Note: the PDK is modified. The flow below ran on IHP SG13G2 with a modified .lib file, in which the cells' delays, pin capacitances and power were randomly rescaled. The results are therefore not those of the original IHP SG13G2. The other PDK files (.lef, .gds, wire RC) are unchanged.

**src/rtl/filtros_pkg.sv**
```systemverilog
// Shared definitions for the filter-block register interface.
// Frame length depends on MAESTRO_REGISTROS_CHECKSUM_EN (adds a trailing XOR byte).
package filtros_pkg;

    typedef enum logic [1:0] {
        ESPERA  = 2'd0,
        RECIBE  = 2'd1,
        ESCRIBE = 2'd2
    } estado_t;

`ifdef MAESTRO_REGISTROS_CHECKSUM_EN
    localparam int BYTES_TRAMA = 6;
`else
    localparam int BYTES_TRAMA = 5;
`endif

    localparam int ANCHO_DIR_DEF  = 11;
    localparam int ANCHO_DATO_DEF = 21;

endpackage

```
**src/rtl/temporizador_espera.sv**
```systemverilog
// Idle counter for stream receivers: counts enabled cycles since the last clear
// and flags expiry at TIEMPO_ESPERA-1.
module temporizador_espera #(
    parameter int TIEMPO_ESPERA = 1000
) (
    input  logic clk,
    input  logic reset,
    input  logic limpiar,
    input  logic habilitar,
    output logic expirado
);

    logic [15:0] cuenta;

    assign expirado = (cuenta == 16'(TIEMPO_ESPERA - 1));

    always_ff @(posedge clk or posedge reset) begin
        if (reset) begin
            cuenta <= '0;
        end else if (limpiar) begin
            cuenta <= '0;
        end else if (habilitar && !expirado) begin
            cuenta <= cuenta + 16'd1;
        end
    end

endmodule

```
**src/rtl/maestro_registros.sv**
```systemverilog
// Register-bus master: assembles byte-stream frames into single-cycle register writes.
// Optional MAESTRO_REGISTROS_CHECKSUM_EN appends and verifies an XOR checksum byte.
import filtros_pkg::*;

module maestro_registros #(
    parameter int ANCHO_DIR     = ANCHO_DIR_DEF,
    parameter int ANCHO_DATO    = ANCHO_DATO_DEF,
    parameter int TIEMPO_ESPERA = 1000
) (
    input  logic                  clk,
    input  logic                  reset,
    input  logic [7:0]            dato_entrada,
    input  logic                  dato_valido,
    output logic                  dato_listo,
    output logic [ANCHO_DIR-1:0]  direccion_registros,
    output logic [ANCHO_DATO-1:0] datos_registros,
    output logic                  habilitacion_registros,
    output logic                  error_trama,
    output logic [15:0]           contador_escrituras
);

    localparam int ANCHO_IDX = $clog2(BYTES_TRAMA);

    estado_t estado, estado_sig;

    logic                  listo_q;
    logic [ANCHO_IDX-1:0]  indice;
    logic [7:0]            buffer [BYTES_TRAMA-1];
    logic [7:0]            b [5];
    logic                  acepta;
    logic                  ultimo;
    logic                  chk_ok;
    logic                  expirado;
    logic [ANCHO_DIR-1:0]  dir_q;
    logic [ANCHO_DATO-1:0] dato_q;
    logic                  error_q;
    logic [15:0]           contador_q;

    assign acepta = dato_valido && listo_q;
    assign ultimo = (indice == ANCHO_IDX'(BYTES_TRAMA - 1));

    // The final byte is never stored: it is taken straight from dato_entrada.
    always_comb begin
        for (int unsigned i = 0; i < 4; i++) begin
            b[i] = buffer[i];
        end
`ifdef MAESTRO_REGISTROS_CHECKSUM_EN
        b[4]   = buffer[4];
        chk_ok = ((b[0] ^ b[1] ^ b[2] ^ b[3] ^ b[4]) == dato_entrada);
`else
        b[4]   = dato_entrada;
        chk_ok = 1'b1;
`endif
    end

    temporizador_espera #(
        .TIEMPO_ESPERA(TIEMPO_ESPERA)
    ) u_temporizador (
        .clk      (clk),
        .reset    (reset),
        .limpiar  (acepta || (estado != RECIBE)),
        .habilitar(estado == RECIBE),
        .expirado (expirado)
    );

    // State register; dato_listo is registered from the next state.
    always_ff @(posedge clk or posedge reset) begin
        if (reset) begin
            estado  <= ESPERA;
            listo_q <= 1'b0;
        end else begin
            estado  <= estado_sig;
            listo_q <= (estado_sig != ESCRIBE);
        end
    end

    always_comb begin
        estado_sig = estado;
        case (estado)
            ESPERA: begin
                if (acepta) begin
                    estado_sig = RECIBE;
                end
            end
            RECIBE: begin
                if (acepta) begin
                    if (ultimo) begin
                        estado_sig = chk_ok ? ESCRIBE : ESPERA;
                    end
                end else if (expirado) begin
                    estado_sig = ESPERA;
                end
            end
            ESCRIBE: estado_sig = ESPERA;
            default: estado_sig = ESPERA;
        endcase
    end

    always_comb begin
        habilitacion_registros = (estado == ESCRIBE);
    end

    always_ff @(posedge clk or posedge reset) begin
        if (reset) begin
            indice     <= '0;
            dir_q      <= '0;
            dato_q     <= '0;
            error_q    <= 1'b0;
            contador_q <= '0;
            for (int unsigned i = 0; i < BYTES_TRAMA - 1; i++) begin
                buffer[i] <= '0;
            end
        end else begin
            error_q <= 1'b0;
            if (acepta) begin
                if (ultimo) begin
                    indice <= '0;
                    if (chk_ok) begin
                        dir_q  <= ANCHO_DIR'({b[0], b[1]});
                        dato_q <= ANCHO_DATO'({b[2], b[3], b[4]});
                    end else begin
                        error_q <= 1'b1;
                    end
                end else begin
                    indice <= indice + ANCHO_IDX'(1);
                    for (int unsigned i = 0; i < BYTES_TRAMA - 1; i++) begin
                        if (indice == ANCHO_IDX'(i)) begin
                            buffer[i] <= dato_entrada;
                        end
                    end
                end
            end else if (estado == RECIBE && expirado) begin
                indice  <= '0;
                error_q <= 1'b1;
            end
            if (estado == ESCRIBE) begin
                contador_q <= contador_q + 16'd1;
            end
        end
    end

    assign dato_listo          = listo_q;
    assign direccion_registros = dir_q;
    assign datos_registros     = dato_q;
    assign error_trama         = error_q;
    assign contador_escrituras = contador_q;

endmodule

```
**config.mk**
```make
export PLATFORM = ihp-sg13g2
export DESIGN_NAME = maestro_registros
export DESIGN_NICKNAME = d
export VERILOG_FILES = /design/src/rtl/filtros_pkg.sv /design/src/rtl/temporizador_espera.sv /design/src/rtl/maestro_registros.sv
export SDC_FILE = /design/constraint.sdc
export NUM_CORES = 1
export LEC_CHECK = 0
export CAP_MARGIN = 0
export CORE_ASPECT_RATIO = 1.1
export CORE_MARGIN = 22
export CORE_UTILIZATION = 55
export CTS_BUF_LIST = sg13g2_buf_8
export DETAILED_ROUTE_END_ITERATION = 12
export DONT_BUFFER_PORTS = 1
export GPL_ROUTABILITY_DRIVEN = 0
export HOLD_SLACK_MARGIN = 0.08
export LIB_FILES = /design/modified/sg13g2_stdcell_typ_1p20V_25C.lib
export MAX_ROUTING_LAYER = Metal4
export PLACE_DENSITY = 0.72
export SYNTH_ARGS = -nofsm -noshare
export SYNTH_HDL_FRONTEND = slang
export SYNTH_HIERARCHICAL = 1
export SYNTH_SLANG_ARGS = --single-unit
```
**constraint.sdc**
```tcl
create_clock -name clk -period 4.6 [get_ports clk]
set_clock_uncertainty 0.05 [all_clocks]
set_input_delay 0 -clock clk [delete_from_list [all_inputs] [get_ports clk]]
set_output_delay 0 -clock clk [all_outputs]
set_load 0.005 [all_outputs]
```
**ihp-sg13g2_excerpts/config.mk**
```make
# Excerpt of ihp-sg13g2/config.mk
# A value set with ?= is a default, which the design's own settings replace.
export DONT_USE_CELLS += \
sg13g2_lgcp_1 \
sg13g2_sighold \
sg13g2_slgcp_1 \
sg13g2_dfrbp_2
export IO_PLACER_V ?= Metal2
export IO_PLACER_H ?= Metal3
export CORE_MARGIN ?= 17.5
export PLACE_DENSITY ?= 0.65
export MIN_ROUTING_LAYER    ?= Metal2
export MAX_ROUTING_LAYER    ?= Metal5
```
**ihp-sg13g2_excerpts/tech.lef**
```lef
# Excerpt of ihp-sg13g2/lef/sg13g2_tech.lef
LAYER Metal1
  TYPE ROUTING ;
  DIRECTION HORIZONTAL ;
  PITCH 0.42 ;
  WIDTH 0.16 ;
END Metal1
LAYER Metal2
  TYPE ROUTING ;
  DIRECTION VERTICAL ;
  PITCH 0.48 ;
  WIDTH 0.20 ;
END Metal2
LAYER Metal3
  TYPE ROUTING ;
  DIRECTION HORIZONTAL ;
  PITCH 0.42 ;
  WIDTH 0.20 ;
END Metal3
LAYER Metal4
  TYPE ROUTING ;
  DIRECTION VERTICAL ;
  PITCH 0.48 ;
  WIDTH 0.20 ;
END Metal4
LAYER Metal5
  TYPE ROUTING ;
  DIRECTION HORIZONTAL ;
  PITCH 0.42 ;
  WIDTH 0.20 ;
END Metal5
# Excerpt of ihp-sg13g2/lef/sg13g2_stdcell.lef
SITE CoreSite
  CLASS CORE ;
  SIZE 0.48 BY 3.78 ;
END CoreSite
```
**ihp-sg13g2_excerpts/setRC.tcl**
```tcl
# Excerpt of ihp-sg13g2/setRC.tcl
# kohm/um and pF/um, for estimates until the routed wires are extracted.
set_layer_rc -layer Metal2 -resistance 2.53519E-03 -capacitance 1.69121E-04
set_layer_rc -layer Metal3 -resistance 1.54329E-03 -capacitance 1.82832E-04
set_layer_rc -layer Metal4 -resistance 6.31424E-04 -capacitance 1.66454E-04
set_layer_rc -layer Metal5 -resistance 6.84051E-04 -capacitance 8.57431E-05
set_wire_rc -signal -resistance 2.07259E-03 -capacitance 1.73072E-04
set_wire_rc -clock -resistance 2.48603E-03 -capacitance 1.44812E-04
```
**ihp-sg13g2_excerpts/modified/cells.lib**
```liberty
/* modified .lib: these are not the original PDK's values */
/* An excerpt, not the whole library; the values are the modified ones that the flow read. It holds,
   for a selection of cell families, the type with the most instances after synthesis of the first
   run. Some cells of the worst setup path after layout of the first run are included. Some of that
   path's arcs have their delay table, with only the index points near the path's slews and loads.
   Where several tables fit an arc's edges, the slowest sets its delay; tables that set no delay on
   this path are left out. The other tables are samples, cut to their first index points. Other
   cells, attributes and tables are omitted. */
/* /design/modified/sg13g2_stdcell_typ_1p20V_25C.lib (modified) */
library (sg13g2_stdcell_typ_1p20V_25C) {
  delay_model : table_lookup;
  capacitive_load_unit (1,pf);
  leakage_power_unit : "1pW";
  time_unit : "1ns";
  voltage_unit : "1V";
  nom_voltage : 1.2;
  power_lut_template (POWER_7x7ds1) {
    variable_1 : input_transition_time;
    variable_2 : total_output_net_capacitance;
  }
  lu_table_template (TIMING_DELAY_7x7ds1) {
    variable_1 : input_net_transition;
    variable_2 : total_output_net_capacitance;
  }
  power_lut_template (passive_POWER_7x1ds1) {
    variable_1 : input_transition_time;
  }
  cell (sg13g2_a21oi_1) {
    area : 9.072;
    cell_leakage_power : 104.174;
    pin (Y) {
      direction : "output";
      function : "!((A1*A2)+B1)";
      timing () {
        related_pin : "A1";
        timing_sense : negative_unate;
        timing_type : combinational;
        cell_rise (TIMING_DELAY_7x7ds1) {
          index_1 ("0.0186, 0.0966");
          index_2 ("0.001, 0.0234, 0.039");
          values ( \
            "0.0792782, 0.302008, 0.454164", \
            "0.122775, 0.356864, 0.509736" \
          );
        }
      }
    }
    pin (A1) {
      direction : "input";
      capacitance : 0.00373726;
      rise_capacitance : 0.00370254;
      fall_capacitance : 0.00377198;
    }
    pin (A2) {
      direction : "input";
      capacitance : 0.00378137;
      rise_capacitance : 0.00383882;
      fall_capacitance : 0.00372392;
    }
    pin (B1) {
      direction : "input";
      capacitance : 0.00356908;
      rise_capacitance : 0.00365651;
      fall_capacitance : 0.00348166;
    }
  }
  cell (sg13g2_and4_1) {
    area : 14.5152;
    cell_leakage_power : 115.451;
    pin (X) {
      direction : "output";
      function : "(A*B*C*D)";
      timing () {
        related_pin : "A";
        timing_sense : positive_unate;
        timing_type : combinational;
        cell_rise (TIMING_DELAY_7x7ds1) {
          index_1 ("0.0186, 0.0966, 0.174");
          index_2 ("0.001, 0.0234");
          values ( \
            "0.187742, 0.324472", \
            "0.237369, 0.375231", \
            "0.277901, 0.417277" \
          );
        }
      }
    }
    pin (A) {
      direction : "input";
      capacitance : 0.00267784;
      rise_capacitance : 0.00266273;
      fall_capacitance : 0.00269295;
    }
    pin (B) {
      direction : "input";
      capacitance : 0.00282024;
      rise_capacitance : 0.00285919;
      fall_capacitance : 0.00278128;
    }
    pin (C) {
      direction : "input";
      capacitance : 0.00281504;
      rise_capacitance : 0.00286452;
      fall_capacitance : 0.00276557;
    }
    pin (D) {
      direction : "input";
      capacitance : 0.00282404;
      rise_capacitance : 0.00288418;
      fall_capacitance : 0.00276389;
    }
  }
  cell (sg13g2_buf_1) {
    area : 7.2576;
    pin (X) {
      direction : "output";
      function : "A";
      timing () {
        related_pin : "A";
        timing_sense : positive_unate;
        timing_type : combinational;
        cell_rise (TIMING_DELAY_7x7ds1) {
          index_1 ("0.0966, 0.174, 0.3294, 0.6408");
          index_2 ("0.039, 0.0648");
          values ( \
            "0.32403, 0.444679", \
            "0.360096, 0.480949", \
            "0.413592, 0.533899", \
            "0.490757, 0.61091" \
          );
        }
      }
    }
    pin (A) {
      direction : "input";
      capacitance : 0.00221812;
      rise_capacitance : 0.00224688;
      fall_capacitance : 0.00218937;
    }
  }
  cell (sg13g2_buf_8) {
    area : 23.5872;
    cell_leakage_power : 671.909;
    pin (X) {
      direction : "output";
      function : "A";
    }
    pin (A) {
      direction : "input";
      capacitance : 0.00839446;
      rise_capacitance : 0.00853467;
      fall_capacitance : 0.00825427;
    }
  }
  cell (sg13g2_dfrbpq_1) {
    area : 48.9888;
    cell_leakage_power : 362.466;
    pin (Q) {
      direction : "output";
      function : "IQ";
      timing () {
        related_pin : "CLK";
        timing_sense : non_unate;
        timing_type : rising_edge;
        cell_fall (TIMING_DELAY_7x7ds1) {
          index_1 ("0.0186, 0.0966, 0.174");
          index_2 ("0.039, 0.0648, 0.108");
          values ( \
            "0.397282, 0.4904, 0.646218", \
            "0.459013, 0.552083, 0.707655", \
            "0.500115, 0.593155, 0.748723" \
          );
        }
      }
    }
    pin (CLK) {
      direction : "input";
      capacitance : 0.00307434;
      rise_capacitance : 0.00329598;
      fall_capacitance : 0.00281577;
      internal_power () {
        rise_power (passive_POWER_7x1ds1) {
          index_1 ("0.0186, 0.0966");
          values ( \
            "0.0166807, 0.0160974" \
          );
        }
      }
    }
    pin (D) {
      direction : "input";
      capacitance : 0.00157578;
      rise_capacitance : 0.00156458;
      fall_capacitance : 0.00158699;
    }
    pin (RESET_B) {
      direction : "input";
      capacitance : 0.00564619;
      rise_capacitance : 0.00565721;
      fall_capacitance : 0.005637;
    }
    ff (IQ,IQN) {
      clear : "RESET_B'";
      clocked_on : "CLK";
      next_state : "D";
    }
  }
  cell (sg13g2_inv_1) {
    area : 5.4432;
    cell_leakage_power : 45.3623;
    pin (Y) {
      direction : "output";
      function : "!(A)";
    }
    pin (A) {
      direction : "input";
      capacitance : 0.00263805;
      rise_capacitance : 0.00268566;
      fall_capacitance : 0.00259045;
    }
  }
  cell (sg13g2_inv_8) {
    area : 18.144;
    pin (Y) {
      direction : "output";
      function : "!(A)";
      timing () {
        related_pin : "A";
        timing_sense : negative_unate;
        timing_type : combinational;
        cell_rise (TIMING_DELAY_7x7ds1) {
          index_1 ("0.174, 0.3294, 0.6408");
          index_2 ("0.001, 0.1872");
          values ( \
            "0.0633237, 0.277947", \
            "0.0763437, 0.367471", \
            "0.0905056, 0.497254" \
          );
        }
      }
    }
    pin (A) {
      direction : "input";
      capacitance : 0.0206546;
      rise_capacitance : 0.0210239;
      fall_capacitance : 0.0202854;
    }
  }
  cell (sg13g2_mux2_1) {
    area : 18.144;
    cell_leakage_power : 258.656;
    pin (X) {
      direction : "output";
      function : "(!S*A0)+(S*A1)";
      timing () {
        related_pin : "S";
        timing_sense : negative_unate;
        timing_type : combinational;
        when : "(A0 * !A1)";
        cell_fall (TIMING_DELAY_7x7ds1) {
          index_1 ("0.3294, 0.6408");
          index_2 ("0.001, 0.0234");
          values ( \
            "0.234971, 0.304251", \
            "0.281838, 0.351143" \
          );
        }
      }
      internal_power () {
        related_pin : "S";
        rise_power (POWER_7x7ds1) {
          index_1 ("0.0186, 0.0966, 0.174");
          index_2 ("0.001, 0.0234, 0.039");
          values ( \
            "0.0117998, 0.0122946, 0.0123303", \
            "0.0116811, 0.0121507, 0.0122267", \
            "0.0116405, 0.0120181, 0.0120982" \
          );
        }
      }
    }
    pin (A0) {
      direction : "input";
      capacitance : 0.00241908;
      rise_capacitance : 0.00245602;
      fall_capacitance : 0.00238213;
    }
    pin (A1) {
      direction : "input";
      capacitance : 0.00250961;
      rise_capacitance : 0.0025464;
      fall_capacitance : 0.00247282;
    }
    pin (S) {
      direction : "input";
      capacitance : 0.00439377;
      rise_capacitance : 0.00443403;
      fall_capacitance : 0.00435351;
    }
  }
  cell (sg13g2_nand2_1) {
    area : 7.2576;
    cell_leakage_power : 56.0595;
    pin (Y) {
      direction : "output";
      function : "!(A*B)";
    }
    pin (A) {
      direction : "input";
      capacitance : 0.00337654;
      rise_capacitance : 0.00342534;
      fall_capacitance : 0.00332774;
    }
    pin (B) {
      direction : "input";
      capacitance : 0.0034844;
      rise_capacitance : 0.00362236;
      fall_capacitance : 0.00334643;
    }
  }
  cell (sg13g2_nand2_2) {
    area : 10.8864;
    pin (Y) {
      direction : "output";
      function : "!(A*B)";
      timing () {
        related_pin : "A";
        timing_sense : negative_unate;
        timing_type : combinational;
        cell_fall (TIMING_DELAY_7x7ds1) {
          index_1 ("0.0186, 0.0966");
          index_2 ("0.001, 0.0468");
          values ( \
            "0.0305349, 0.141336", \
            "0.0535306, 0.186874" \
          );
        }
      }
    }
    pin (A) {
      direction : "input";
      capacitance : 0.0065422;
      rise_capacitance : 0.00665054;
      fall_capacitance : 0.00643387;
    }
    pin (B) {
      direction : "input";
      capacitance : 0.00668436;
      rise_capacitance : 0.0069642;
      fall_capacitance : 0.00640452;
    }
  }
  cell (sg13g2_nor2_1) {
    area : 7.2576;
    cell_leakage_power : 52.2418;
    pin (Y) {
      direction : "output";
      function : "!(A+B)";
    }
    pin (A) {
      direction : "input";
      capacitance : 0.00325353;
      rise_capacitance : 0.00322303;
      fall_capacitance : 0.00328402;
    }
    pin (B) {
      direction : "input";
      capacitance : 0.00312339;
      rise_capacitance : 0.00320226;
      fall_capacitance : 0.00304451;
    }
  }
  cell (sg13g2_nor3_2) {
    area : 16.3296;
    pin (Y) {
      direction : "output";
      function : "!(A+B+C)";
      timing () {
        related_pin : "C";
        timing_sense : negative_unate;
        timing_type : combinational;
        cell_rise (TIMING_DELAY_7x7ds1) {
          index_1 ("0.0186, 0.0966, 0.174");
          index_2 ("0.001, 0.0468");
          values ( \
            "0.0458349, 0.250991", \
            "0.0688321, 0.280011", \
            "0.0829532, 0.310314" \
          );
        }
      }
    }
    pin (A) {
      direction : "input";
      capacitance : 0.00616287;
      rise_capacitance : 0.00609248;
      fall_capacitance : 0.00623325;
    }
    pin (B) {
      direction : "input";
      capacitance : 0.00615443;
      rise_capacitance : 0.00615266;
      fall_capacitance : 0.00615618;
    }
    pin (C) {
      direction : "input";
      capacitance : 0.00596188;
      rise_capacitance : 0.00614517;
      fall_capacitance : 0.00577858;
    }
  }
  cell (sg13g2_o21ai_1) {
    area : 9.072;
    cell_leakage_power : 132.972;
    pin (Y) {
      direction : "output";
      function : "!((A1+A2)*B1)";
      timing () {
        related_pin : "A1";
        timing_sense : negative_unate;
        timing_type : combinational;
        cell_rise (TIMING_DELAY_7x7ds1) {
          index_1 ("0.0186, 0.0966");
          index_2 ("0.001, 0.0234, 0.039");
          values ( \
            "0.0815466, 0.272825, 0.4038", \
            "0.116325, 0.312359, 0.44368" \
          );
        }
      }
    }
    pin (A1) {
      direction : "input";
      capacitance : 0.00394471;
      rise_capacitance : 0.00405309;
      fall_capacitance : 0.00383634;
    }
    pin (A2) {
      direction : "input";
      capacitance : 0.0039085;
      rise_capacitance : 0.00412722;
      fall_capacitance : 0.00368978;
    }
    pin (B1) {
      direction : "input";
      capacitance : 0.00375527;
      rise_capacitance : 0.00386056;
      fall_capacitance : 0.00364998;
    }
  }
  cell (sg13g2_or4_1) {
    area : 14.5152;
    cell_leakage_power : 83.153;
    pin (X) {
      direction : "output";
      function : "(A+B+C+D)";
      timing () {
        related_pin : "A";
        timing_sense : positive_unate;
        timing_type : combinational;
        cell_rise (TIMING_DELAY_7x7ds1) {
          index_1 ("0.0186, 0.0966");
          index_2 ("0.001, 0.0234");
          values ( \
            "0.0682255, 0.138563", \
            "0.111736, 0.181919" \
          );
        }
      }
    }
    pin (A) {
      direction : "input";
      capacitance : 0.00266549;
      rise_capacitance : 0.00267905;
      fall_capacitance : 0.00265192;
    }
    pin (B) {
      direction : "input";
      capacitance : 0.00257206;
      rise_capacitance : 0.00260822;
      fall_capacitance : 0.00253592;
    }
    pin (C) {
      direction : "input";
      capacitance : 0.00253832;
      rise_capacitance : 0.00259083;
      fall_capacitance : 0.00248582;
    }
    pin (D) {
      direction : "input";
      capacitance : 0.00245376;
      rise_capacitance : 0.00256117;
      fall_capacitance : 0.00234635;
    }
  }
  cell (sg13g2_xnor2_1) {
    area : 14.5152;
    cell_leakage_power : 181.133;
    pin (Y) {
      direction : "output";
      function : "!(A^B)";
      timing () {
        related_pin : "A";
        timing_sense : non_unate;
        timing_type : combinational;
        cell_rise (TIMING_DELAY_7x7ds1) {
          index_1 ("0.0186, 0.0966");
          index_2 ("0.001, 0.0234, 0.039");
          values ( \
            "0.0734347, 0.25166, 0.373068", \
            "0.110616, 0.295087, 0.416987" \
          );
        }
      }
      internal_power () {
        related_pin : "B";
        rise_power (POWER_7x7ds1) {
          index_1 ("0.0186, 0.0966");
          index_2 ("0.001, 0.0234, 0.039");
          values ( \
            "0.010182, 0.0101396, 0.00990865", \
            "0.00975036, 0.00995215, 0.00990312" \
          );
        }
      }
    }
    pin (A) {
      direction : "input";
      capacitance : 0.00550935;
      rise_capacitance : 0.00554188;
      fall_capacitance : 0.00547683;
    }
    pin (B) {
      direction : "input";
      capacitance : 0.00498654;
      rise_capacitance : 0.00500742;
      fall_capacitance : 0.00496567;
    }
  }
}
```
Results with the modified .lib:
# Word-level counts from Yosys, hierarchy flattened
# Cells that the tools add are included.
# totals
word_cells,51
mem_count,0
rom_bits,0
mem_bits_rw,0
latch_bits,0
register_bits,95
# op_classes
n_lt_le_gt_ge,0
n_reduce_logical,14
mux,12
n_shift,0
n_div,0
addsub,3
n_eq_ne,9
n_bitwise,1
mul,0
# op_table
op,count
"adder 16 x 1 -> 16 bit, second input constant",2
two-way mux 16 bit,2
"equality test 16 x 10 -> 1 bit, second input constant",1
AND reduction 3 bit,4
two-way mux 3 bit,3
two-way mux 2 bit,4
"equality test 3 x 2 -> 1 bit, second input constant",2
one-hot mux 2 bit (2 select lines),1
nonzero test 2 bit,2
"adder 3 x 1 -> 3 bit, second input constant",1
"equality test 3 x 1 -> 1 bit, second input constant",1
"equality test 3 bit, second input constant",1
logical AND 1 bit,3
logical NOT 3 bit,1
"equality test 2 x 1 -> 1 bit, second input constant",1
"equality test 2 bit, second input constant",1
logical NOT 2 bit,1
two-way mux 1 bit,2
"!= test 2 x 1 -> 1 bit, second input constant",1
"!= test 2 bit, second input constant",1
AND reduction 2 bit,1
logical NOT 1 bit,1
logical OR 1 bit,1
NOT 1 bit,1

# Depth between registers and ports, before layout
# Gate-level depths: netlist of the first run.
# logic_depth
depth_word,5
ltp_mapped,7
mapped_depth_nobuf,6

# Hierarchy
# Netlist of the first run, hierarchy kept.
# by_module_without_submodules
module,cells_per_inst,seq_area_each_um2,n_inst,area_each_um2
maestro_registros,218,3870.1,1,5845.9
temporizador_espera,89,783.8,1,1562.2

# Worst setup path before layout of the first run
# No wires, ideal clock.
# synth_path
path_type,flip-flop to flip-flop
from,register u_temporizador.cuenta[3]
to,register indice[0]
arrival_time_ps,1574
setup_ps,211
path_stages_with_launch,7
slack_ps,2765
path_cell_list,dfrbpq_1 > or4_1 > nor4_2 > and4_1 > a22oi_1 > a22oi_1 > inv_1
# synth_via
elab_chain_cells,3
# synth_lines
element,line_no,source
from (decl),temporizador_espera.sv:13,logic [15:0] cuenta;
from (signal assigned),temporizador_espera.sv:23,cuenta <= cuenta + 16'd1;
equality test 16 x 10 -> 1 bit,temporizador_espera.sv:15,assign expirado = (cuenta == 16'(TIEMPO_ESPERA - 1));
named net expirado,maestro_registros.sv:33,logic expirado;
logical AND 1 bit,maestro_registros.sv:132,end else if (estado == RECIBE && expirado) begin
nonzero test 2 bit (no line),-,
to (signal assigned),maestro_registros.sv:125,indice <= indice + ANCHO_IDX'(1);
to (decl),maestro_registros.sv:27,logic [ANCHO_IDX-1:0] indice;
# The timed path passes the listed nets, and every way through them passes these cells.
# A chain may end at the register's enable or synchronous reset.

# Worst setup path after layout of the first run
# layout_path
from,register indice[1]
to,register dato_q[15] (netlist: datos_registros[15])
# layout_via
elab_chain_cells,2
# layout_lines
element,line_no,source
equality test 3 bit,maestro_registros.sv:40,assign ultimo = (indice == ANCHO_IDX'(BYTES_TRAMA - 1));
AND reduction 2 bit (no line),-,
to (signal assigned),maestro_registros.sv:120,"dato_q <= ANCHO_DATO'({b[2], b[3], b[4]});"
to (decl),maestro_registros.sv:35,logic [ANCHO_DATO-1:0] dato_q;
# No other way between the ends.

# The excerpt's cells in the synthesized netlist of the first run
# synth_cell_usage
lib_cell,count,total_area_um2
dfrbpq_1,95,4653.9
mux2_1,59,1070.5
nand2_1,18,130.6
nor2_1,17,123.4
xnor2_1,14,203.2
inv_1,10,54.4
buf_8,5,117.9
a21oi_1,5,45.4
o21ai_1,5,45.4
or4_1,3,43.5
buf_1,3,21.8
and4_1,2,29.0
nand2_2,2,21.8
inv_8,1,18.1
nor3_2,1,16.3
other types (21),67,812.8
total,307,7408.1

# Worst setup path after layout of the first run, arc by arc
# With extracted wires. A load is pins plus wire; the timer also models wire resistance, so a delay can differ from the table's value at that load.
# layout_path_start
path_type,flip-flop to flip-flop
launch_clk_at_ns,0.4128
# layout_path_arcs
lib_cell,pins,edges,wire_delay_in_ns,input_slew_ns,fanout,output_load_pF,arc_delay_ns,t_out_ns
dfrbpq_1,CLK to Q,rise to fall,0.0000,0.0572,6,0.0478,0.4592,0.8720
inv_8,A to Y,fall to rise,0.0006,0.2459,4,0.0264,0.1034,0.9760
nand2_2,A to Y,rise to fall,0.0003,0.0907,2,0.0114,0.0817,1.0580
nor3_2,C to Y,fall to rise,0.0001,0.0869,7,0.0368,0.2304,1.2885
buf_1,A to X,rise to rise,0.0005,0.2622,8,0.0501,0.4421,1.7311
buf_1,A to X,rise to rise,0.0009,0.3516,8,0.0495,0.4676,2.1996
mux2_1,S to X,rise to fall,0.0006,0.3478,1,0.0038,0.2463,2.4465
# layout_capture
arrival_time_ns,2.4466
required_ns,4.7829
slack_ns,2.3363

Results with the modified .lib:
==> metrics.txt, run 1 <==
Pre-antenna DRT Iters 4; worst-skew pair later-pin latency 0.41 ns; Peak Freq 0.4418 GHz; Die ar. 25630 um^2; Ports 62; Crit. End Element flip-flop; slew margin rel. 76.89%; Slew Viols, Final 0; Placement Setup Slack 2.370 ns; Area growth, synth to finish 7.519%; Final Hold Fails 0; fin crit share 49.21%; clock slew at reported path FFs 0.06 ns; GRT Residual Overflow 0; count of cell types in the netlist 36; Area after DPL 7395 um^2; I/O Buffers 0; routed wire length 10580 um; Final Critical Period 2.264 ns; wire length per cell 30.56 um; Syn Area/Cell 24.13 um^2; area of all placed cells without fillers 7965 um^2; VDD IR max 3.181 mV; CP max FO 8; critical path class flip-flop to flip-flop; RSZ-0062 raised after global routing false; CTS tree done; max-fanout violation count 1; Setup violations, final 0; Pwr Density 420.3 nW/um^2; Initial Util 55.48%; most frequent cells in the layout 95 x dfrbpq_1, 59 x mux2_1, 22 x buf_1, 18 x nand2_1; vias per cell 6.665; fin worst setup slack 2.336 ns; post-synthesis sequential element count 95; worst hold slack 0.2703 ns; share of cells above drive strength 1 8.960%; drt drc 0; most common cell after layout, fill and taps aside dfrbpq_1; clock sinks 95; WP data required 4.78 ns; Chip Width 154.7 um; Mapped Cells 307; Max Root-Sink Buffers 2; Die Y 165.7 um; status finished, violations left; vias in the first global route 2486; Fillers 608; largest net degree at the start of global routing 17; type of origin of the critical path flip-flop; Sum Neg Setup Slack 0 ns; DP HPWL 7960 um; TAP cells 0; Final #Nets 358; n_diodes 0; Core ar. 13350 um^2; # rows 32; CP arrival 2.45 ns; first-pass GRT wire length 16930 um; post-cts resize count 0; Inserted Clock Buffers 17; First DRT Iteration DRCs 86; htree depth 4; failing checks max-fanout violations; Worst Hold Class input pin to async pin; static leakage 275.2 nW; post-synth net total 318; final core utilization 59.65%; via count 2306; register area share after synthesis 62.82%; Synth Warn # 4; max_cap viols 0; worst-margin pin slew 0.5795 ns; Antenna Nets Post-Route 0; synthesized cell area 7408 um^2; initial antenna violation count 0; global-route total usage across every layer 8.150%; CTS root buffer buf_8
==> final timing paths <==
check	from	cells past startpoint	endpoint	slack, ns
max in group asynchronous	reset	4	b[19]$_DFFE_PP0P_	3.18
min reg2reg	b[19]$_DFFE_PP0P_	1	b[19]$_DFFE_PP0P_	0.42
max	indice[1]$_DFFE_PP0P_	6	datos_registros[15]$_DFFE_PP0P_	2.34
min	reset	2	indice[1]$_DFFE_PP0P_	0.27
max reg2reg	indice[1]$_DFFE_PP0P_	6	datos_registros[15]$_DFFE_PP0P_	2.34
min in group clk	dato_entrada[6]	2	b[14]$_DFFE_PP0P_	0.36
==> repair_timing <==
action | in CTS | in global routing
endpoints found under the hold margin | 41 | 0
setup buffers | 0 | 0
hold buffers | 10 | 0
==> synth_stat cells (all sizes together) <==
cell type / number / area (um^2)
nand3: 6 / 54.43
a221oi: 1 / 14.52
or2: 2 / 18.14
or4: 3 / 43.55
xor2: 11 / 159.7
and4: 2 / 29.03
buf: 11 / 172.4
inv: 12 / 83.46
nor2: 17 / 123.4
nand4: 5 / 54.43
nand2b: 3 / 32.66
and2: 2 / 18.14
or3: 2 / 25.40
o21ai: 5 / 45.36
and3: 2 / 25.40
xnor2: 14 / 203.2
nor2b: 5 / 48.99
mux2: 59 / 1070
a21oi: 6 / 59.88
nand2: 20 / 152.4
a22oi: 2 / 21.70
nor3: 9 / 88.91
dfrbpq: 95 / 4654
nand3b: 1 / 12.70
nor4: 12 / 196.0
==> cell type report <==
| type | instances | area (um^2) | area share (%) |
|---|---|---|---|
| Inverter | 12 | 83.46 | 1.048 |
| Clock inverter | 1 | 5.443 | 0.06834 |
| Clock buffer | 17 | 401.0 | 5.034 |
| Multi-Input combinational cell | 189 | 2498 | 31.37 |
| Sequential cell | 95 | 4654 | 58.43 |
| Timing Repair Buffer | 32 | 323.0 | 4.055 |
==> kinds of logic after synthesis <==
logic type                Yosys count  share of synthesized area [%]
and+or+nand+nor                    91                          12.47
buffers and inverters              23                          3.453
muxes                              59                          14.45
xor gates and xnor gates           25                          4.898
DFF                                95                          62.82
AOI/OAI and AO/OA                  14                          1.909
==> sequential cells by signal (all words and copies together) (netlist names) <==
signal / flops
direccion_registros: 11
u_temporizador/cuenta: 16
estado: 2
indice: 3
error_trama: 1
datos_registros: 21
b: 24
contador_escrituras: 16
dato_listo: 1
==> per-stage QoR <==
| stage | instances | total power [W] |
|---|---|---|
| after floorplan | 307 | 0.002680 |
| after global placement | 318 | 0.002721 |
| after detailed placement | 318 | 0.002734 |
| after CTS | 346 | 0.003373 |
| after global routing | 346 | 0.003450 |
| final | 346 | 0.003347 |
==> worst max-delay path, stage by stage (launching register included) <==
cell and delay (ns):
dfrbpq_1 0.46, inv_8 0.10, nand2_2 0.08, nor3_2 0.23
buf_1 0.44, buf_1 0.47, mux2_1 0.25
==> per-layer routing <==
layer | vias to the layer above | GRT usage, % | wire (um)
Metal1 | 1222 | - | -
Metal2 | 1071 | 14.55 | 5714
Metal3 | 13 | 9.508 | 4822
Metal4 | 0 | 0 | 37
Metal5 | - | - | 0
==> where the power goes <==
group	internal (W)	switching, W
clock network	0.000450	0.000196
logic	0.000244	0.000109
registers	0.00222	0.000129
Power figures use the tool's default switching activity.
==> run 2: changes to the inputs <==
PLACE_DENSITY = 0.75   (was 0.72)
clock period = 1.9 ns   (was 4.6 ns; I/O delays follow)
Results with the modified .lib:
==> run 2 against run 1 <==
The run still ends with max-fanout violations unresolved. Register-to-register slack worse by 2.3 ns. Count of clock-buffer cells in the layout stayed put. Combinational power grew to 2.9 times the previous value. Routed wire length is 6.6% higher. Critical endpoint is now indice[2]$_DFFE_PP0P_. Largest cell class unchanged. Highest routed layer unchanged.
==> metrics.txt, run 2 (synthesis results as in run 1) <==
n_diodes 0; worst-skew pair later-pin latency 0.41 ns; Core ar. 13350 um^2; CTS tree done; Chip Width 154.7 um; TAP cells 0; global-route total usage across every layer 8.669%; DP HPWL 8633 um; # rows 32; Pre-antenna DRT Iters 4; most frequent cells in the layout 91 x dfrbpq_1, 59 x mux2_1, 40 x buf_1, 29 x buf_8; max-fanout violation count 1; Fillers 599; critical path class flip-flop to flip-flop; status finished, violations left; final non-filler cell total 378; most common cell after layout, fill and taps aside dfrbpq_1; Die ar. 25630 um^2; initial antenna violation count 0; max FFs per register 24; Crit. End Element flip-flop; share of cells above drive strength 1 13.76%; CTS root buffer buf_8; Worst Hold Class input pin to async pin; clock slew at reported path FFs 0.06 ns; vias in the first global route 2719; DRT Metal2 WL 6614 um; Peak Freq 0.5487 GHz; First DRT Iteration DRCs 84; total power 0.008267 W; largest net degree at the start of global routing 17; Inserted Clock Buffers 17; max_cap viols 0; Ports 62; htree depth 4; Setup violations, final 0; WL Metal3 4552 um; routed wl Metal4 107 um; via count 2471; RSZ-0062 raised after global routing true; fin crit share 95.92%; worst hold slack 0.1425 ns; wire length per cell 29.83 um; VDD IR max 11.46 mV; I/O Buffers 0; slew margin rel. 79.18%; routed wire length 11270 um; Sequential Area 4661 um^2; Area growth, synth to finish 13.59%; Die Y 165.7 um; Slew Viols, Final 0; worst-margin pin slew 0.5220 ns; largest stage delay on the critical path 0.33 ns; first-pass GRT wire length 18170 um; CP max FO 3; WP data required 2.07 ns; Final Hold Fails 0; Pwr Density 982.4 nW/um^2; Inst Count DP 343; Final Critical Period 1.823 ns; CP arrival 1.99 ns; multi-input logic area 2508 um^2; area of all placed cells without fillers 8415 um^2; vias per cell 6.537; type of origin of the critical path flip-flop; Final #Nets 390; Antenna Nets Post-Route 0; crit path cell chain nand3_1 > nor4_2 > and4_1 > a22oi_1 > buf_1 > nand2_1 > o21ai_1; Max Root-Sink Buffers 2; Area after DPL 7764 um^2; static leakage 265.7 nW; failing checks max-fanout violations; clock sinks 95; Initial Util 55.48%; Sum Neg Setup Slack 0 ns; slowest library cell on the worst path and4_1; drt drc 0; GRT Residual Overflow 0
[run 2: routing by layer]
layer / up-vias / GRT usage, % / part of all wire [%]
Metal4: 0 / 0 / 0.95
Metal5: - / - / 0
Metal1: 1298 / - / -
Metal3: 29 / 9.044 / 40
Metal2: 1144 / 16.85 / 59
[run 2: path summary, 6_finish.rpt]
path / end / startpoint / cells past startpoint / slack (ns)
worst max-delay path: indice[2]$_DFFE_PP0P_ / u_temporizador/cuenta[7]$_DFFE_PP0P_ / 7 / 0.08
worst min-delay path: u_temporizador/cuenta[12]$_DFFE_PP0P_ / reset / 1 / 0.14
worst max register to register: indice[2]$_DFFE_PP0P_ / u_temporizador/cuenta[7]$_DFFE_PP0P_ / 7 / 0.08
worst min register to register: direccion_registros[5]$_DFFE_PP0P_ / b[29]$_DFFE_PP0P_ / 1 / 0.42
max in group asynchronous: b[17]$_DFFE_PP0P_ / reset / 4 / 0.42
min in group clk: b[15]$_DFFE_PP0P_ / dato_entrada[7] / 2 / 0.38
[run 2: timing repair]
item	CTS	global route
setup endpoints to repair	0	9
setup buffers	0	7
hold buffers	10	0
endpoints found under the hold margin	54	0
gates resized for setup	0	7
[run 2: cell type report]
class | instances | area share (%)
Inverter | 12 | 1.013
Multi-Input combinational cell | 189 | 29.80
Clock buffer | 17 | 4.765
Clock inverter | 1 | 0.06468
Sequential cell | 95 | 55.39
Timing Repair Buffer | 64 | 8.969
[run 2: report_power, final]
part / internal (W) / switching [W]
Sequential: 0.00538 / 0.000288
Clock: 0.00109 / 0.000479
Combinational: 0.000718 / 0.000319
Total: 0.00718 / 0.00109
[run 2: critical path, delay by kind of cell (launching register included)]
family,cells,cell delay (ns)
and+or+nand+nor,4,0.77
DFF,1,0.32
buffers and inverters,1,0.21
AOI/OAI and AO/OA,2,0.27
[run 2: stage by stage]
step	util, %	setup WS (ns)
6_report	63.02	0.07747
3_5_place_dp	58.14	0.04940
2_1_floorplan	-	0.03282
4_1_cts	62.40	0.006162
5_1_grt	63.02	-0.03423
3_3_place_gp	58.14	0.09788
==> run 3: changes to the inputs <==
ABC_AREA = 1   (was not set)
SKIP_CTS_REPAIR_TIMING = 1   (was not set)
Results with the modified .lib:
==> run 3 against run 2 <==
The flow still finishes with violations (max-fanout violations). Critical path depth increased by 1. Clock power about the same. Synthesized cell count up 28%. Worst setup slack better by 0.058 ns. Count of clock-buffer cells in the layout is the same. Area after synthesis grew 1.8%. Maximum frequency rose by 3.3%. Cell count is 19% higher. Register-to-register slack better by 0.06 ns. Via count grew 11%. Total power decreased by 3.8%. Critical path type unchanged. Largest power group unchanged.
==> metrics.txt, run 3 <==
clock slew at reported path FFs 0.06 ns; n_diodes 0; most common cell after layout, fill and taps aside dfrbpq_1; max-fanout violation count 1; Synth Warn # 4; FF-to-FF path depth 8; Syn Area/Cell 19.20 um^2; worst-skew pair later-pin latency 0.41 ns; largest stage delay on the critical path 0.33 ns; global-route total usage across every layer 8.754%; # rows 32; Core ar. 13470 um^2; status finished, violations left; WHS Endpoint u_temporizador/cuenta[9]$_DFFE_PP0P_; r2r endpoint indice[2]$_DFFE_PP0P_; clock sinks 95; Pwr Density 959.6 nW/um^2; initial antenna violation count 0; post-synth top area share 61.69%; Crit. End Element flip-flop; Antenna Nets Post-Route 0; Die Y 166.8 um; Fillers 649; register area share after synthesis 61.69%; WP data required 2.04 ns; share of cells above drive strength 1 17.41%; final core utilization 61.52%; Max Root-Sink Buffers 2; Peak Freq 0.5668 GHz; Commonest cells post-synth 95 x dfrbpq_1, 54 x nand2_1, 40 x nor2_1, 35 x o21ai_1, 31 x inv_1; routed wire length 11880 um; Worst Hold Class flip-flop to flip-flop; Setup violations, final 0; synth top area cells dfrbpq_1 62%, mux2_1 5.8%, nand2_1 5.2%; CTS root buffer buf_8; total power 0.007952 W; Post-synth top flop dfrbpq_1; First DRT Iteration DRCs 124; critical path class flip-flop to flip-flop; CP arrival 1.91 ns; drt drc 0; hold depth 2; Initial Util 56.01%; TAP cells 0; fin crit share 92.86%; htree depth 4; Final Hold Fails 0; max_cap viols 0; hold_sp u_temporizador/cuenta[9]$_DFFE_PP0P_; vias in the first global route 2791; slowest library cell on the worst path dfrbpq_2; count of cell types in the netlist 29; post-synthesis sequential element count 95; vias per cell 6.127; most frequent cells in the layout 88 x dfrbpq_1, 54 x nand2_1, 40 x nor2_1, 35 x o21ai_1, 31 x buf_1; post-synth net total 404; slew margin rel. 84.17%; setup slack, reg-to-reg 0.14 ns; Inserted Clock Buffers 17; Area growth, synth to finish 9.836%; type of origin of the critical path flip-flop; CTS tree done; cell taking the most area after synthesis dfrbpq_1; GRT Residual Overflow 0; max FFs per register 24; I/O Buffers 0; r2r startpoint u_temporizador/cuenta[5]$_DFFE_PP0P_; largest net degree at the start of global routing 17; wire length per cell 26.52 um; static leakage 262.3 nW; via count 2745; most used standard cell by instance count after synthesis dfrbpq_1; Ports 62; crit path cell chain inv_2 > nor3_2 > nand4_1 > nor4_2 > inv_2 > o21ai_1 > a21oi_1 > a21oi_1; DP HPWL 9164 um; first-pass GRT wire length 18600 um; synthesized cell area 7544 um^2; Inst Count DP 417; Sum Neg Setup Slack 0 ns; failing checks max-fanout violations; Pre-antenna DRT Iters 4; Slew Viols, Final 0; CP max FO 4; Final #Nets 460; Final Critical Period 1.764 ns; worst-margin pin slew 0.3968 ns; Die ar. 25970 um^2; Mapped Cells 393; final non-filler cell total 448; VDD IR max 9.486 mV; Chip Width 155.7 um
==> run 3: cell types whose count changed after synthesis, sizes merged, moves of 11 or more <==
cell and change:
nor2 +33, nor3 +20, nor4 -11, mux2 -35
o21ai +30, inv +32, nand2 +46
==> run 3: stage by stage <==
step / hold WS, ns / worst slack [ns] / cell area (um^2)
floorplan: 0.1175 / 0.03282 / 7546
global placement: 0.1528 / 0.1324 / 7660
detailed placement: 0.1568 / 0.02694 / 7660
CTS: -0.2889 / -0.01310 / 8067
global route: 0.4407 / -0.03733 / 8286
finish: 0.4168 / 0.1356 / 8286
==> run 3: per-layer routing <==
layer   global-route usage, %  vias up  wire (um)
Metal5                      -        -          0
Metal4                      0        0        281
Metal3                  9.144       44       4861
Metal2                  17.01     1238       6740
Metal1                      -     1463          -
==> run 3: cells by family after synthesis <==
| family | after synthesis | share of synthesized area (%) |
|---|---|---|
| simple gates | 173 | 19.99 |
| xor+xnor | 10 | 1.924 |
| buf+inv | 53 | 6.037 |
| compound gates | 38 | 4.593 |
| mux | 24 | 5.772 |
| flops | 95 | 61.69 |
==> run 3: layout make-up <==
cell class	instances	area, um^2	area share (%)
clock buffers	17	401.0	4.839
inverters	44	312.1	3.766
repair buffers	46	448.2	5.408
multi-input cells	245	2453	29.60
flip-flops and latches	95	4667	56.32
clock inverters	1	5.443	0.06569
==> run 3: critical path, delay by kind of cell (launching register included) <==
kind | cells | cell delay [ns]
compound gates | 3 | 0.56
buf+inv | 2 | 0.17
flops | 1 | 0.33
simple gates | 3 | 0.43
==> run 3: worst max path at each step <==
stage                                  endpoint  cells after the start                            startpoint  slack, ns
after floorplan               b[10]$_DFFE_PP0P_                      1                                 reset       0.03
after global placement    indice[2]$_DFFE_PP0P_                      8  u_temporizador/cuenta[6]$_DFFE_PP0P_       0.13
final                     indice[2]$_DFFE_PP0P_                      8  u_temporizador/cuenta[5]$_DFFE_PP0P_       0.14
after CTS                 indice[2]$_DFFE_PP0P_                      8  u_temporizador/cuenta[6]$_DFFE_PP0P_      -0.01
after detailed placement  indice[2]$_DFFE_PP0P_                      8  u_temporizador/cuenta[6]$_DFFE_PP0P_       0.03
after global routing      indice[2]$_DFFE_PP0P_                      8  u_temporizador/cuenta[5]$_DFFE_PP0P_      -0.04
==> run 3: report_power, final <==
part / internal [W] / switching [W]
Combinational: 0.000409 / 0.000386
Sequential: 0.00532 / 0.000274
Clock: 0.00109 / 0.000474
